[src/rtl/rs232_pkg.sv]
//------------------------------------------------------------------------------
// rs232_pkg : UART register map and bridge FSM state encoding
// Revision  : 1.0
//------------------------------------------------------------------------------
`default_nettype none

package rs232_pkg;

  localparam logic [4:0] RS232_DATA_ADDR  = 5'd0;
  localparam int         RS232_RVALID_BIT = 15;

  typedef enum logic [1:0] {
    S_IDLE  = 2'd0,
    S_READ  = 2'd1,
    S_CHECK = 2'd2,
    S_ECHO  = 2'd3
  } state_t;

endpackage

`default_nettype wire

[src/rtl/pixel_fifo.sv]
//------------------------------------------------------------------------------
// pixel_fifo : first-word-fall-through register FIFO with occupancy count
// Revision   : 1.0
//------------------------------------------------------------------------------
`default_nettype none

module pixel_fifo #(
  parameter int WIDTH = 24,
  parameter int DEPTH = 16
) (
  input  logic                     clk,
  input  logic                     rst_n,
  input  logic                     push,
  input  logic [WIDTH-1:0]         wdata,
  input  logic                     pop,
  output logic [WIDTH-1:0]         rdata,
  output logic [$clog2(DEPTH):0]   level,
  output logic                     full,
  output logic                     empty
);

  localparam int                c_AW   = $clog2(DEPTH);
  localparam int                c_LW   = c_AW + 1;
  localparam logic [c_LW-1:0]   c_FULL = c_LW'(DEPTH);

  logic [WIDTH-1:0] r_mem [DEPTH];
  logic [c_AW-1:0]  r_wr_ptr;
  logic [c_AW-1:0]  r_rd_ptr;
  logic [c_LW-1:0]  r_level;
  logic             w_pop;

  // Popping an empty FIFO is silently ignored.
  assign w_pop = pop && (r_level != '0);

  always_ff @(posedge clk or negedge rst_n) begin
    if (!rst_n) begin
      for (int i = 0; i < DEPTH; i++) r_mem[i] <= '0;
      r_wr_ptr <= '0;
      r_rd_ptr <= '0;
      r_level  <= '0;
    end else begin
      if (push) begin
        r_mem[r_wr_ptr] <= wdata;
        r_wr_ptr        <= r_wr_ptr + c_AW'(1);
      end
      if (w_pop) r_rd_ptr <= r_rd_ptr + c_AW'(1);
      case ({push, w_pop})
        2'b10:   r_level <= r_level + c_LW'(1);
        2'b01:   r_level <= r_level - c_LW'(1);
        default: r_level <= r_level;
      endcase
    end
  end

  assign rdata = r_mem[r_rd_ptr];
  assign level = r_level;
  assign full  = (r_level == c_FULL);
  assign empty = (r_level == '0);

  a_no_push_when_full: assert property (@(posedge clk) disable iff (!rst_n) !(push && full));

endmodule

`default_nettype wire

[src/rtl/rs232_pixel_bridge.sv]
//------------------------------------------------------------------------------
// rs232_pixel_bridge : polls the UART data register, packs bytes into pixels
//                      and streams them out through a FWFT FIFO.
// Option             : define RS232_ECHO_EN to write every received byte back.
// Revision           : 1.0
//------------------------------------------------------------------------------
`default_nettype none

module rs232_pixel_bridge
  import rs232_pkg::*;
#(
  parameter  int CHANNELS    = 3,
  parameter  int FIFO_DEPTH  = 16,
  parameter  int TIMEOUT_CYC = 1_000_000,
  localparam int PIX_W       = 8 * CHANNELS
) (
  input  logic                          avm_clk,
  input  logic                          avm_rst,
  output logic [4:0]                    avm_address,
  output logic                          avm_read,
  input  logic [31:0]                   avm_readdata,
  output logic                          avm_write,
  output logic [31:0]                   avm_writedata,
  input  logic                          avm_waitrequest,
  output logic                          pix_valid,
  input  logic                          pix_ready,
  output logic [PIX_W-1:0]              pix_data,
  output logic [$clog2(FIFO_DEPTH):0]   fifo_level,
  output logic [7:0]                    drop_cnt
);

  localparam int                   c_IDX_W   = (CHANNELS > 1) ? $clog2(CHANNELS) : 1;
  localparam logic [c_IDX_W-1:0]   c_IDX_LST = c_IDX_W'(CHANNELS - 1);
  localparam int                   c_TO_W    = $clog2(TIMEOUT_CYC + 1);
  localparam logic [c_TO_W-1:0]    c_TO_LST  = c_TO_W'(TIMEOUT_CYC - 1);

  state_t               r_state;
  state_t               w_state_nxt;
  logic                 r_read;
  logic [7:0]           r_byte;
  logic                 r_rvalid;
  logic [c_IDX_W-1:0]   r_byte_idx;
  logic [PIX_W-1:0]     r_pix;
  logic [c_TO_W-1:0]    r_to_cnt;
  logic [7:0]           r_drop;
  logic [PIX_W-1:0]     w_pix;
  logic                 w_accept;
  logic                 w_push;
  logic                 w_full;
  logic                 w_empty;
  logic                 w_unused_rdata;

  assign w_unused_rdata = ^{avm_readdata[31:16], avm_readdata[14:8]};

  assign w_accept = (r_state == S_CHECK) && r_rvalid;
  assign w_push   = w_accept && (r_byte_idx == c_IDX_LST);

  // First received byte lands in the most significant lane.
  always_comb begin
    w_pix = r_pix;
    for (int k = 0; k < CHANNELS; k++) begin
      if (r_byte_idx == c_IDX_W'(k)) w_pix[PIX_W-1-8*k -: 8] = r_byte;
    end
  end

  always_ff @(posedge avm_clk or negedge avm_rst) begin
    if (!avm_rst) r_state <= S_IDLE;
    else          r_state <= w_state_nxt;
  end

  always_comb begin
    w_state_nxt = r_state;
    case (r_state)
      S_IDLE:  if (!w_full) w_state_nxt = S_READ;
      S_READ:  if (!avm_waitrequest) w_state_nxt = S_CHECK;
`ifdef RS232_ECHO_EN
      S_CHECK: w_state_nxt = r_rvalid ? S_ECHO : S_IDLE;
      S_ECHO:  if (!avm_waitrequest) w_state_nxt = S_IDLE;
`else
      S_CHECK: w_state_nxt = S_IDLE;
`endif
      default: w_state_nxt = S_IDLE;
    endcase
  end

  always_ff @(posedge avm_clk or negedge avm_rst) begin
    if (!avm_rst) begin
      r_read     <= 1'b0;
      r_byte     <= '0;
      r_rvalid   <= 1'b0;
      r_byte_idx <= '0;
      r_pix      <= '0;
      r_to_cnt   <= '0;
      r_drop     <= '0;
    end else begin
      r_read <= (w_state_nxt == S_READ);
      if ((r_state == S_READ) && !avm_waitrequest) begin
        r_byte   <= avm_readdata[7:0];
        r_rvalid <= avm_readdata[RS232_RVALID_BIT];
      end
      // An accepted byte always beats a timeout expiring on the same edge.
      if (w_accept) begin
        r_pix      <= w_pix;
        r_byte_idx <= w_push ? '0 : r_byte_idx + c_IDX_W'(1);
        r_to_cnt   <= '0;
      end else if (r_byte_idx == '0) begin
        r_to_cnt <= '0;
      end else if (r_to_cnt == c_TO_LST) begin
        r_byte_idx <= '0;
        r_to_cnt   <= '0;
        if (r_drop != 8'hFF) r_drop <= r_drop + 8'd1;
      end else begin
        r_to_cnt <= r_to_cnt + c_TO_W'(1);
      end
    end
  end

`ifdef RS232_ECHO_EN
  logic        r_write;
  logic [31:0] r_wdata;

  always_ff @(posedge avm_clk or negedge avm_rst) begin
    if (!avm_rst) begin
      r_write <= 1'b0;
      r_wdata <= '0;
    end else begin
      r_write <= (w_state_nxt == S_ECHO);
      if (w_accept) r_wdata <= {24'b0, r_byte};
    end
  end

  assign avm_write     = r_write;
  assign avm_writedata = r_wdata;
`else
  assign avm_write     = 1'b0;
  assign avm_writedata = '0;
`endif

  assign avm_address = RS232_DATA_ADDR;
  assign avm_read    = r_read;
  assign drop_cnt    = r_drop;
  assign pix_valid   = !w_empty;

  pixel_fifo #(
    .WIDTH (PIX_W),
    .DEPTH (FIFO_DEPTH)
  ) u_fifo (
    .clk   (avm_clk),
    .rst_n (avm_rst),
    .push  (w_push),
    .wdata (w_pix),
    .pop   (pix_valid && pix_ready),
    .rdata (pix_data),
    .level (fifo_level),
    .full  (w_full),
    .empty (w_empty)
  );

endmodule

`default_nettype wire

[config.mk]
export PLATFORM = asap7
export DESIGN_NAME = rs232_pixel_bridge
export DESIGN_NICKNAME = d
export VERILOG_FILES = /design/src/rtl/rs232_pkg.sv /design/src/rtl/pixel_fifo.sv /design/src/rtl/rs232_pixel_bridge.sv
export SDC_FILE = /design/constraint.sdc
export NUM_CORES = 1
export LEC_CHECK = 0
export BUFFER_PORTS_ARGS = -buffer_cell BUFx4_ASAP7_75t_R
export CORE_MARGIN = 1
export CORE_UTILIZATION = 65
export CORNER = TC
export CTS_CLUSTER_SIZE = 40
export DETAILED_ROUTE_END_ITERATION = 10
export PLACE_DENSITY_LB_ADDON = 0.12
export SYNTH_ARGS = -nofsm -noshare
export SYNTH_HDL_FRONTEND = slang
export SYNTH_HIERARCHICAL = 1
export SYNTH_MINIMUM_KEEP_SIZE = 0
export SYNTH_SLANG_ARGS = --single-unit
[constraint.sdc]
# times in ps, capacitances in fF
create_clock -name avm_clk -period 1100 [get_ports avm_clk]
set_input_delay 220 -clock avm_clk [delete_from_list [all_inputs] [get_ports avm_clk]]
set_output_delay 220 -clock avm_clk [all_outputs]
set_load 1 [all_outputs]
---- Word-level counts from Yosys, hierarchy flattened ----
Cells that the tools add are included.
word-level totals
  bits in registers ....................... 463
operators by class
  add/sub/neg operators ................... 7
  $lt $le $gt $ge ......................... 3
  equality and inequality tests ........... 11
  muxes and demuxes ....................... 20
  bitwise gates (word level) .............. 4
  reduce and logical (&&, ||, !) cells .... 16
operators with widths
  cell                                                        number
  bitwise mux 384 bit                                         1
  binary-select mux 24 bit (select 4 bit)                     1
  demux 24 bit (select 4 bit)                                 1
  two-way mux 24 bit                                          3
  two-way mux 20 bit                                          3
  two-way mux 8 bit                                           3
  adder 20 x 1 -> 20 bit, second input constant               1
  equality test 20 bit, second input constant                 1
  two-way mux 2 bit                                           6
  greater-or-equal comparator 5 bit, second input constant    2
  inverter 4 -> 5 bit                                         2
  one-hot mux 5 bit (2 select lines)                          1
  adder 4 x 1 -> 4 bit, second input constant                 2
  adder 8 x 1 -> 8 bit, second input constant                 1
  equality test 2 x 1 -> 1 bit, second input constant         4
  != test 8 bit, second input constant                        1
  equality test 2 bit, second input constant                  3
  logical AND 1 bit                                           6
  adder 5 x 1 -> 5 bit, second input constant                 1
  equality test 5 bit, second input constant                  1
  logical NOT 5 bit                                           1
  less-than comparator 5 x 1 -> 1 bit, second input constant  1
  nonzero test 5 bit                                          1
  subtractor 5 x 1 -> 5 bit, second input constant            1
  other kinds (9)                                             13

---- Logic depth before layout (Yosys ltp) ----
Gate-level depths: netlist of the first run.
  word-level depth ........................ 6
  gate-level depth with buffers ........... 14
  depth with buffers taken out ............ 12

---- Hierarchy ----
Netlist of the first run, hierarchy kept.
modules (own cells, without submodules)
  module              times used  cells an instance  area each (µm²)
  pixel_fifo          1           2004               294.093
  rs232_pixel_bridge  1           357                51.628

---- Worst setup path before layout of the first run ----
Ideal clock, no wire load.
  kind .................................... register to output
  from .................................... reg u_fifo.r_rd_ptr[0]
  to ...................................... out pix_data[20]
  arrival time ............................ 252.6 ps
  path slack .............................. 627.4 ps
  cell stages (with the launch flop) ...... 7
  path buffers ............................ 1
  cell sequence ........................... DFFASRHQNx1 > INVx2 > BUFx3 > NAND2x1 > OA211x2 > OR4x1 > AO222x2
between the ends
  word-level cells in the longest chain between the ends .. 4
ends and longest elaborated chain
  what                                                   RTL line                  text
  from (decl)                                            pixel_fifo.sv:28          logic [c_AW-1:0] r_rd_ptr;
  from (signal assigned)                                 pixel_fifo.sv:46          if (w_pop) r_rd_ptr <= r_rd_ptr + c_AW'(1);
  inverter 4 -> 5 bit (implied by the code)              pixel_fifo.sv:55          assign rdata = r_mem[r_rd_ptr];
  binary-select mux 24 bit (select 4 bit)                pixel_fifo.sv:55
  two-way mux 24 bit (implied by the code) (2 in a row)  pixel_fifo.sv:55
  to (decl)                                              rs232_pixel_bridge.sv:27  output logic [PIX_W-1:0] pix_data,
Every way passes these cells. The select of a mux whose other input is x is not followed.

---- Worst setup path in the final report of the first run ----
  from .................................... reg u_fifo.r_rd_ptr[1]
  to ...................................... out pix_data[19]
The elaborated chain is that of the path after synthesis.

==> out/metrics.yaml, run 1 <==
status: "completed"
rsz0062_at_grt: "false"
routed_wl_mm: 6.983
io_pins: 113
grt.busiest_layer: "M2"
post-cts-setup-buffers: 0
area_growth_pct: 7.646
clk_latency_ps: 97
port_buffers: 51
setup_slack_ps: 272.3
hp-class: "reg -> reg"
ys_types: 38
avgSynthCellArea_um2: 0.1464
synth_comb_area_leader: "simple AND/OR/NAND/NOR gates"
crit_fanout: 66
syn_inst: 2361
switchingPower_uw: 635.8
clkPwrFrac_pct: 23.5
worstPathCellList: "BUFx3 -> NOR2x2 -> OA211x2 -> OR4x1 -> AO222x2 -> BUFx4"
via_count: 22780
start_util_pct: 65.48
numCtsBuffers: 25
fillerInstances: 2644
tns_ps: 0
synth_flop_cell: "DFFASRHQNx1"
postRouteAntennaNets: 0
routedWlPerCell_um: 2.392
sw_frac_of_total_pct: 41.85
finalHoldViolCount: 0
numClockSinks: 462
synthSimpleGateAreaFrac_pct: 20.88
via_per_inst: 7.803
cap_violations: 0
cts_hold_buf: 0
comb_power_share_pct: 51.2
p_leak_uw: 0.2578
cp.arrival_ps: 608
post-route-cell-area_um2: 372.2
grt_max_degree: 186
grt_pass1_wl_mm: 10.97
ir_drop_v: 0.002199
ys_ff_latch: 462
worstMarginPinSlew_ps: 278.2
fin_skew_ps: 10.64
drcViolationCount: 0
grt.total_usage_pct: 13.52
p_int_uw: 883.2
async_reset_ff_share_pct: 100.0
place.gp.congestion: 0.5478
clk_pin_slew_ps: 17
fin_nets: 2770
fin_crit_ps: 827.7
drt_first_pass_iters: 4
fin_crit_sh_pct: 75.25
dp_hpwl_mm: 3.956
cts-root-buf: "BUFx8"
grt-ovfl-total: 0
pwr_density_cell_nw_per_um2: 4083
layout-drive-gt1-share_pct: 15.75
rows: 85
cp_slowest_cell: "NOR2x2"
setup_viol: 0
antenna_cells: 0
drtIter0Drc: 625
cts_resized: 0
p_seq_share_pct: 25.4
worstPathRequired_ps: 880
endpoint_kind: "output port"
fp.dieW_um: 25.06
mostFrequentLayoutCells: "501 x AO21x1, 462 x DFFASRHQNx1, 462 x TIEHIx1"
synth-xor-area-share_pct: 0.8392
cts_tree: "done"
core_area_um2: 527.9
post-route-util_pct: 70.49
synth_adder_area_share_pct: 0.1181
layout_commonest_cell: "AO21x1"
synth_compound_area_share_pct: 20.84
grtUsagem4_pct: 2.472
clock.fmax_mhz: 1208
yosysWarnings: 33
cts_max_level: 1
crit_path_start_kind: "register"
maxSlewHeadroom_pct: 13.06
grt_util_m3_pct: 29.13
maxSlewViolCount: 0
worst-setup-path-type: "reg -> out"
dieArea_um2: 628.1
grt_util_m2_pct: 33.18
ys_seq_area_share_pct: 50.66
max_stage_delay_ps: 128
syn_area_um2: 345.7
cts_max_path_buffers: 3
placed_area_um2: 361.8
grt_pass1_vias: 20800
place_worst_setup_slack_ps: 394.9
die_h_um: 25.06
registers in the layout, indices dropped and copies added, names as in the netlist:
| register | cells |
|---|---|
| r_pix | 24 |
| r_rvalid | 1 |
| drop_cnt | 8 |
| r_to_cnt | 20 |
| r_byte | 8 |
| r_state | 2 |
| u_fifo/r_rd_ptr | 4 |
| u_fifo/r_wr_ptr | 4 |
| u_fifo/r_mem | 384 |
| r_byte_idx | 2 |
| u_fifo/level | 5 |
power groups by stage:
stage | logic [µW] | clock network, µW | registers, µW
floorplan | 659 | 0 | 380
global placement | 766 | 0 | 392
detailed placement | 772 | 0 | 393
CTS | 774 | 358 | 386
global route | 815 | 371 | 387
finish | 778 | 356 | 385
critical path: cells and delay by family, from the launching register on:
kind	cells	cell delay, ps
and+or+nand+nor	2	170
AOI/OAI and AO/OA	2	126
buffers and inverters	2	99
DFF	1	63
final timing paths:
check	startpoint	to	slack (ps)	cells after the start
setup / recovery	u_fifo/r_rd_ptr[1]	pix_data[19]	272	6
hold / removal	r_pix[16]	r_pix[16]	60	1
setup reg to reg	r_byte_idx[1]	u_fifo/r_mem[125]	508	9
hold reg to reg	r_pix[16]	r_pix[16]	60	1
max in group asynchronous	avm_rst	u_fifo/r_mem[154]	746	2
min in group asynchronous	avm_rst	u_fifo/r_mem[177]	131	1
per-layer routing:
layer | wire [µm] | up-vias | part of all wire, %
M6 | 0 | 0 | 0
M7 | 0 | - | 0
M3 | 3580 | 1801 | 51
M5 | 116 | 0 | 1.7
M4 | 1047 | 114 | 15
M2 | 2239 | 12800 | 32
M1 | - | 8064 | -
synthesized netlist by cell type, drive strengths merged (5+ instances only):
master | number | area, µm²
INV | 101 | 4.534
DFFASRHQN | 462 | 175.1
AOI21 | 55 | 6.415
OA211 | 63 | 7.348
XNOR2 | 14 | 2.260
AND5 | 7 | 0.9914
OR4 | 16 | 1.633
AO21 | 501 | 43.83
OR2 | 10 | 0.8748
OA21 | 37 | 3.776
NAND2 | 127 | 11.11
OAI21 | 9 | 1.050
OR3 | 42 | 3.674
AND2 | 168 | 14.81
NOR2 | 381 | 33.50
AO222 | 5 | 0.8748
AO22 | 60 | 7.873
AND3 | 49 | 4.301
BUF | 227 | 18.39
AND4 | 8 | 0.8165
final cells by class:
class | instances | area, µm² | area share (%)
Inverter | 101 | 4.564 | 1.226
Sequential cell | 462 | 175.1 | 47.06
Timing Repair Buffer | 74 | 7.757 | 2.084
Tie cell | 500 | 21.87 | 5.877
Clock buffer | 36 | 9.652 | 2.594
Clock inverter | 8 | 0.6853 | 0.1841
Multi-Input combinational cell | 1568 | 147.5 | 39.64
Tap cell | 170 | 4.957 | 1.332
kinds of logic after synthesis:
logic type | count (synthesis)
xor gates and xnor gates | 18
other | 3
and+or+nand+nor | 812
AOI/OAI and AO/OA | 736
buffers and inverters | 328
adders and majority gates | 2
DFF | 462
through the flow:
stage,power (µW),std cells,hold WS (ps)
6_report,1519,2919,60.22
5_1_grt,1573,2919,61.88
4_1_cts,1517,2919,60.32
3_5_place_dp,1165,2875,60.86
3_3_place_gp,1158,2875,60.25
2_1_floorplan,1039,2858,58.82
No activity file was read; power rests on OpenSTA's default activity.
==> run 2, diff against run 1 <==
--- a/config.mk
+++ b/config.mk
@@ -7,7 +7,7 @@
 export LEC_CHECK = 0
 export BUFFER_PORTS_ARGS = -buffer_cell BUFx4_ASAP7_75t_R
 export CORE_MARGIN = 1
-export CORE_UTILIZATION = 65
+export CORE_UTILIZATION = 62
 export CORNER = TC
 export CTS_CLUSTER_SIZE = 40
 export DETAILED_ROUTE_END_ITERATION = 10
==> constraint.sdc (replaced) <==
# times in ps, capacitances in fF
create_clock -name avm_clk -period 810 [get_ports avm_clk]
set_input_delay 162 -clock avm_clk [delete_from_list [all_inputs] [get_ports avm_clk]]
set_output_delay 162 -clock avm_clk [all_outputs]
set_load 1 [all_outputs]
==> run 2 against run 1 <==
Clock skew is 0.96 ps higher. Design area increased by 0.39%. Cell count is 0.41% higher. Combinational power increased by 38%. Routed wire length rose by 2.5%. Core utilization down 2.9 points. Register-to-register slack got worse by 300 ps. Via count increased by 0.47%. Non-clock buffer count up 4. Sequential cell count is the same. Highest routed layer is now M6.
==> out/metrics.yaml, run 2 (synthesis gave the netlist of run 1 again) <==
grt-ovfl-total: 0
postRouteAntennaNets: 0
via_per_inst: 7.807
die_h_um: 25.61
grt_pass1_wl_mm: 11.07
clk_latency_ps: 101
rrSetupSlack_ps: 211
numClockSinks: 462
dp_hpwl_mm: 4.084
numCtsBuffers: 26
cts_tree: "done"
cp_slowest_cell: "NOR2x2"
pwr_density_cell_nw_per_um2: 5588
layout-drive-gt1-share_pct: 16.00
antenna_cells: 0
io_pins: 113
ir_drop_v: 0.002746
drt_first_pass_iters: 4
grt_max_degree: 177
grt_pass1_vias: 20500
setup_slack_ps: 32.64
finalHoldViolCount: 0
worstPathRequired_ps: 648
rsz0062_at_grt: "false"
status: "completed"
reg_top3: "u_fifo/r_mem x384, r_pix x24, r_to_cnt x20"
fin_skew_ps: 11.60
largest_reg_flops: 384
clk_pin_slew_ps: 17
r2r-start: "r_byte_idx[0]"
p_leak_uw: 0.2597
crit_path_start_kind: "register"
worstPathCellList: "BUFx3 -> NOR2x2 -> OA211x2 -> OR4x1 -> AO222x2 -> BUFx4"
grt.total_usage_pct: 13.12
drcViolationCount: 0
r2r_cells: 9
dieArea_um2: 656.0
place_worst_setup_slack_ps: 164.5
fin_nets: 2775
via_count: 22880
fillerInstances: 2825
cts-root-buf: "BUFx8"
drtIter0Drc: 647
r2r-end: "u_fifo/r_mem[197]"
largest_register: "u_fifo/r_mem"
start_util_pct: 62.51
hold_path_end: "r_pix[13]"
maxSlewViolCount: 0
fin_crit_sh_pct: 95.97
cts_max_path_buffers: 3
post-cts-setup-buffers: 0
hp-class: "reg -> reg"
routed_wl_mm: 7.156
area_growth_pct: 8.068
hold_start: "r_pix[13]"
power.total_uw: 2088
hold_depth: 1
clock.fmax_mhz: 1286
maxSlewHeadroom_pct: 6.282
cts_max_level: 1
cts_resized: 0
tns_ps: 0
fin_crit_ps: 777.4
fin_cells: 2931
mostFrequentLayoutCells: "501 x AO21x1, 462 x DFFASRHQNx1, 462 x TIEHIx1"
max_stage_delay_ps: 128
cts_hold_buf: 0
setup_viol: 0
crit_fanout: 66
worst-setup-path-type: "reg -> out"
cp.arrival_ps: 615
layout_commonest_cell: "AO21x1"
routedWlPerCell_um: 2.441
place.gp.congestion: 0.5622
endpoint_kind: "output port"
worstMarginPinSlew_ps: 299.9
core_area_um2: 553.0
fp.dieW_um: 25.61
port_buffers: 51
rows: 87
cap_violations: 0
place_inst: 2883
[run 2: cell count changes in the layout (fill, tap and decap cells not counted)]
cell        delta
BUFx6f         +5
BUFx8          -3
INVx3          +3
BUFx10         -1
BUFx16f        +1
BUFx2          +1
BUFx3          -1
CKINVDCx10     +1
CKINVDCx11     +1
INVx4          +1
[run 2: routing by layer]
layer | GRT usage (%) | vias to the layer above | part of all wire (%) | wire (µm)
M1 | - | 8077 | - | -
M2 | 32.59 | 12960 | 33 | 2395
M3 | 27.76 | 1721 | 51 | 3623
M4 | 2.300 | 126 | 14 | 994
M5 | 1.696 | 2 | 2.0 | 140
M6 | 0 | 0 | 0.028 | 2
M7 | 0 | - | 0 | 0
[run 2: worst max path at each step]
stage                                 end  cells past startpoint                from
after floorplan           u_fifo/level[3]                     14       r_byte_idx[1]
after global placement       pix_data[19]                      6  u_fifo/r_rd_ptr[1]
after detailed placement     pix_data[19]                      6  u_fifo/r_rd_ptr[1]
after CTS                    pix_data[19]                      6  u_fifo/r_rd_ptr[1]
after global routing          pix_data[7]                      6  u_fifo/r_rd_ptr[1]
final                         pix_data[7]                      6  u_fifo/r_rd_ptr[1]
[run 2: through the flow]
step	hold slack (ps)	util [%]	instance area (µm²)
floorplan	58.82	-	367.5
global placement	60.29	65.56	362.6
detailed placement	60.82	65.56	362.6
CTS	60.29	67.56	373.6
global route	61.19	67.56	373.6
finish	59.73	67.56	373.6
[run 2: layout make-up]
type	count	area [µm²]	area share, %
Clock buffer	34	9.317	2.494
Clock inverter	14	1.720	0.4605
Inverter	101	4.564	1.221
Multi-Input combinational cell	1568	147.5	39.49
Sequential cell	462	175.1	46.88
Tap cell	174	5.074	1.358
Tie cell	500	21.87	5.854
Timing Repair Buffer	78	8.398	2.248
[run 2: power breakdown]
group	switching [µW]	internal (µW)	leakage, µW	total, µW
registers	55.6	464	0.0661	520
logic	585	486	0.177	1070
clock network	245	252	0.0162	497
[run 2: worst max-delay path: cells and delay by family (launching register included)]
family / cells / cell delay [ps]
simple gates: 2 / 169
compound gates: 2 / 125
buf+inv: 2 / 103
flops: 1 / 63
==> run 3, diff against run 2 <==
--- a/config.mk
+++ b/config.mk
@@ -9,6 +9,7 @@
 export CORE_MARGIN = 1
 export CORE_UTILIZATION = 62
 export CORNER = TC
+export CTS_BUF_LIST = BUFx16f_ASAP7_75t_R
 export CTS_CLUSTER_SIZE = 40
 export DETAILED_ROUTE_END_ITERATION = 10
 export PLACE_DENSITY_LB_ADDON = 0.12
==> run 3 against run 2 <==
Setup slack gained 25 ps. Sequential power is essentially flat. Largest cell class unchanged. Core utilization shrank 0.095 points. Non-clock buffer count is the same. Register-to-register slack gained 5 ps. The flow now finishes with violations (slew limit). Worst hold slack is essentially flat. Count of clock-buffer cells in the layout shrank 8. Clock skew shrank 0.35 ps. Sequential cell count is the same.
==> out/metrics.yaml, run 3 (synthesis gave the netlist of run 1 again) <==
cts_max_level: 1
routedWlPerCell_um: 2.441
tns_ps: 0
via_per_inst: 7.815
setup_slack_ps: 57.51
cts_hold_buf: 0
clk_pin_slew_ps: 17
maxSlewHeadroom_pct: -1.130
largest_register: "u_fifo/r_mem"
cts_max_path_buffers: 3
fp.dieW_um: 25.61
cap_violations: 0
violations: "slew limit"
worstPathRequired_ps: 648
ir_drop_v: 0.002732
mostFrequentLayoutCells: "501 x AO21x1, 462 x DFFASRHQNx1, 462 x TIEHIx1"
fin_crit_sh_pct: 92.90
numClockSinks: 462
port_buffers: 51
layout_commonest_cell: "AO21x1"
post-cts-setup-buffers: 0
postRouteAntennaNets: 0
fin_cells: 2931
setup_viol: 0
largest_reg_flops: 384
start_util_pct: 62.51
worst-setup-path-type: "reg -> out"
worstMarginPinSlew_ps: 323.6
area_growth_pct: 7.916
endpoint_kind: "output port"
grt_pass1_wl_mm: 11.06
crit_path_start_kind: "register"
fin_nets: 2775
fin_crit_ps: 752.5
p_leak_uw: 0.2588
core_area_um2: 553.0
grt-ovfl-total: 0
clk_latency_ps: 81
layout-drive-gt1-share_pct: 15.96
place_inst: 2883
place.gp.congestion: 0.5622
antenna_cells: 0
cp.arrival_ps: 590
pwr_density_cell_nw_per_um2: 5562
place_worst_setup_slack_ps: 164.5
die_h_um: 25.61
cts_tree: "done"
crit_fanout: 66
fin_skew_ps: 11.26
drt_first_pass_iters: 4
hp-class: "reg -> reg"
finalHoldViolCount: 0
dp_hpwl_mm: 4.084
drcViolationCount: 0
numCtsBuffers: 26
clock.fmax_mhz: 1329
drtIter0Drc: 647
maxSlewViolCount: 10
reg_top3: "u_fifo/r_mem x384, r_pix x24, r_to_cnt x20"
cts-root-buf: "BUFx16f"
cts_resized: 0
dieArea_um2: 656.0
grt.total_usage_pct: 13.09
via_count: 22910
routed_wl_mm: 7.155
status: "finished with violations"
grt_pass1_vias: 20480
io_pins: 113
grt_max_degree: 177
rows: 87
rsz0062_at_grt: "false"
==> run 3: cell count changes in the layout (fill, tap and decap cells not counted), sizes merged <==
cell  before  now
BUF      112  104
INV      113  121
==> run 3: routing by layer <==
metal,routed length (µm),part of all wire [%],GRT usage (%),vias to the layer above
M7,0,0,0,-
M6,5,0.070,0,0
M5,130,1.8,1.516,2
M4,1009,14,2.324,120
M3,3623,51,27.79,1687
M2,2387,33,32.56,13020
M1,-,-,-,8077
==> run 3: final cells by class <==
type | instances | area, µm²
clock buffer | 26 | 8.340
clock inverter | 22 | 2.172
fill | 2842 | 180.0
inverter | 101 | 4.564
multi-input combinational | 1568 | 147.5
sequential | 462 | 175.1
tap | 174 | 5.074
tie | 500 | 21.87
timing repair buffer | 78 | 8.398
==> run 3: power breakdown <==
group          internal (µW)  switching (µW)  total (µW)
Clock                    233             248         481
Sequential               464            55.5         520
Combinational            489             585        1070
Total                   1190             888        2070
==> run 3: per-stage QoR <==
| stage | cell area (µm²) | hold WS [ps] | total power, µW | util (%) |
|---|---|---|---|---|
| after global routing | 373.1 | 61.21 | 2143 | 67.46 |
| after floorplan | 367.5 | 58.82 | 1411 | - |
| after detailed placement | 362.6 | 60.82 | 1592 | 65.56 |
| final | 373.1 | 59.75 | 2075 | 67.46 |
| after CTS | 373.1 | 60.32 | 2067 | 67.46 |
| after global placement | 362.6 | 60.29 | 1584 | 65.56 |
==> run 3: worst paths after layout <==
kind / start / end / slack (ps) / cells past startpoint
min: r_pix[13] / r_pix[13] / 60 / 1
max reg2reg: r_byte_idx[0] / u_fifo/r_mem[192] / 216 / 9
min reg2reg: r_pix[13] / r_pix[13] / 60 / 1
max in group asynchronous: avm_rst / u_fifo/r_mem[260] / 509 / 2
min in group asynchronous: avm_rst / u_fifo/r_mem[225] / 88 / 1
max: u_fifo/r_rd_ptr[1] / pix_data[7] / 58 / 6
==> run 3: critical path, cell delays in order (launching register included) <==
cell         delay [ps]
DFFASRHQNx1          63
BUFx3                77
NOR2x2              127
OA211x2              84
OR4x1                41
AO222x2              41
BUFx4                27
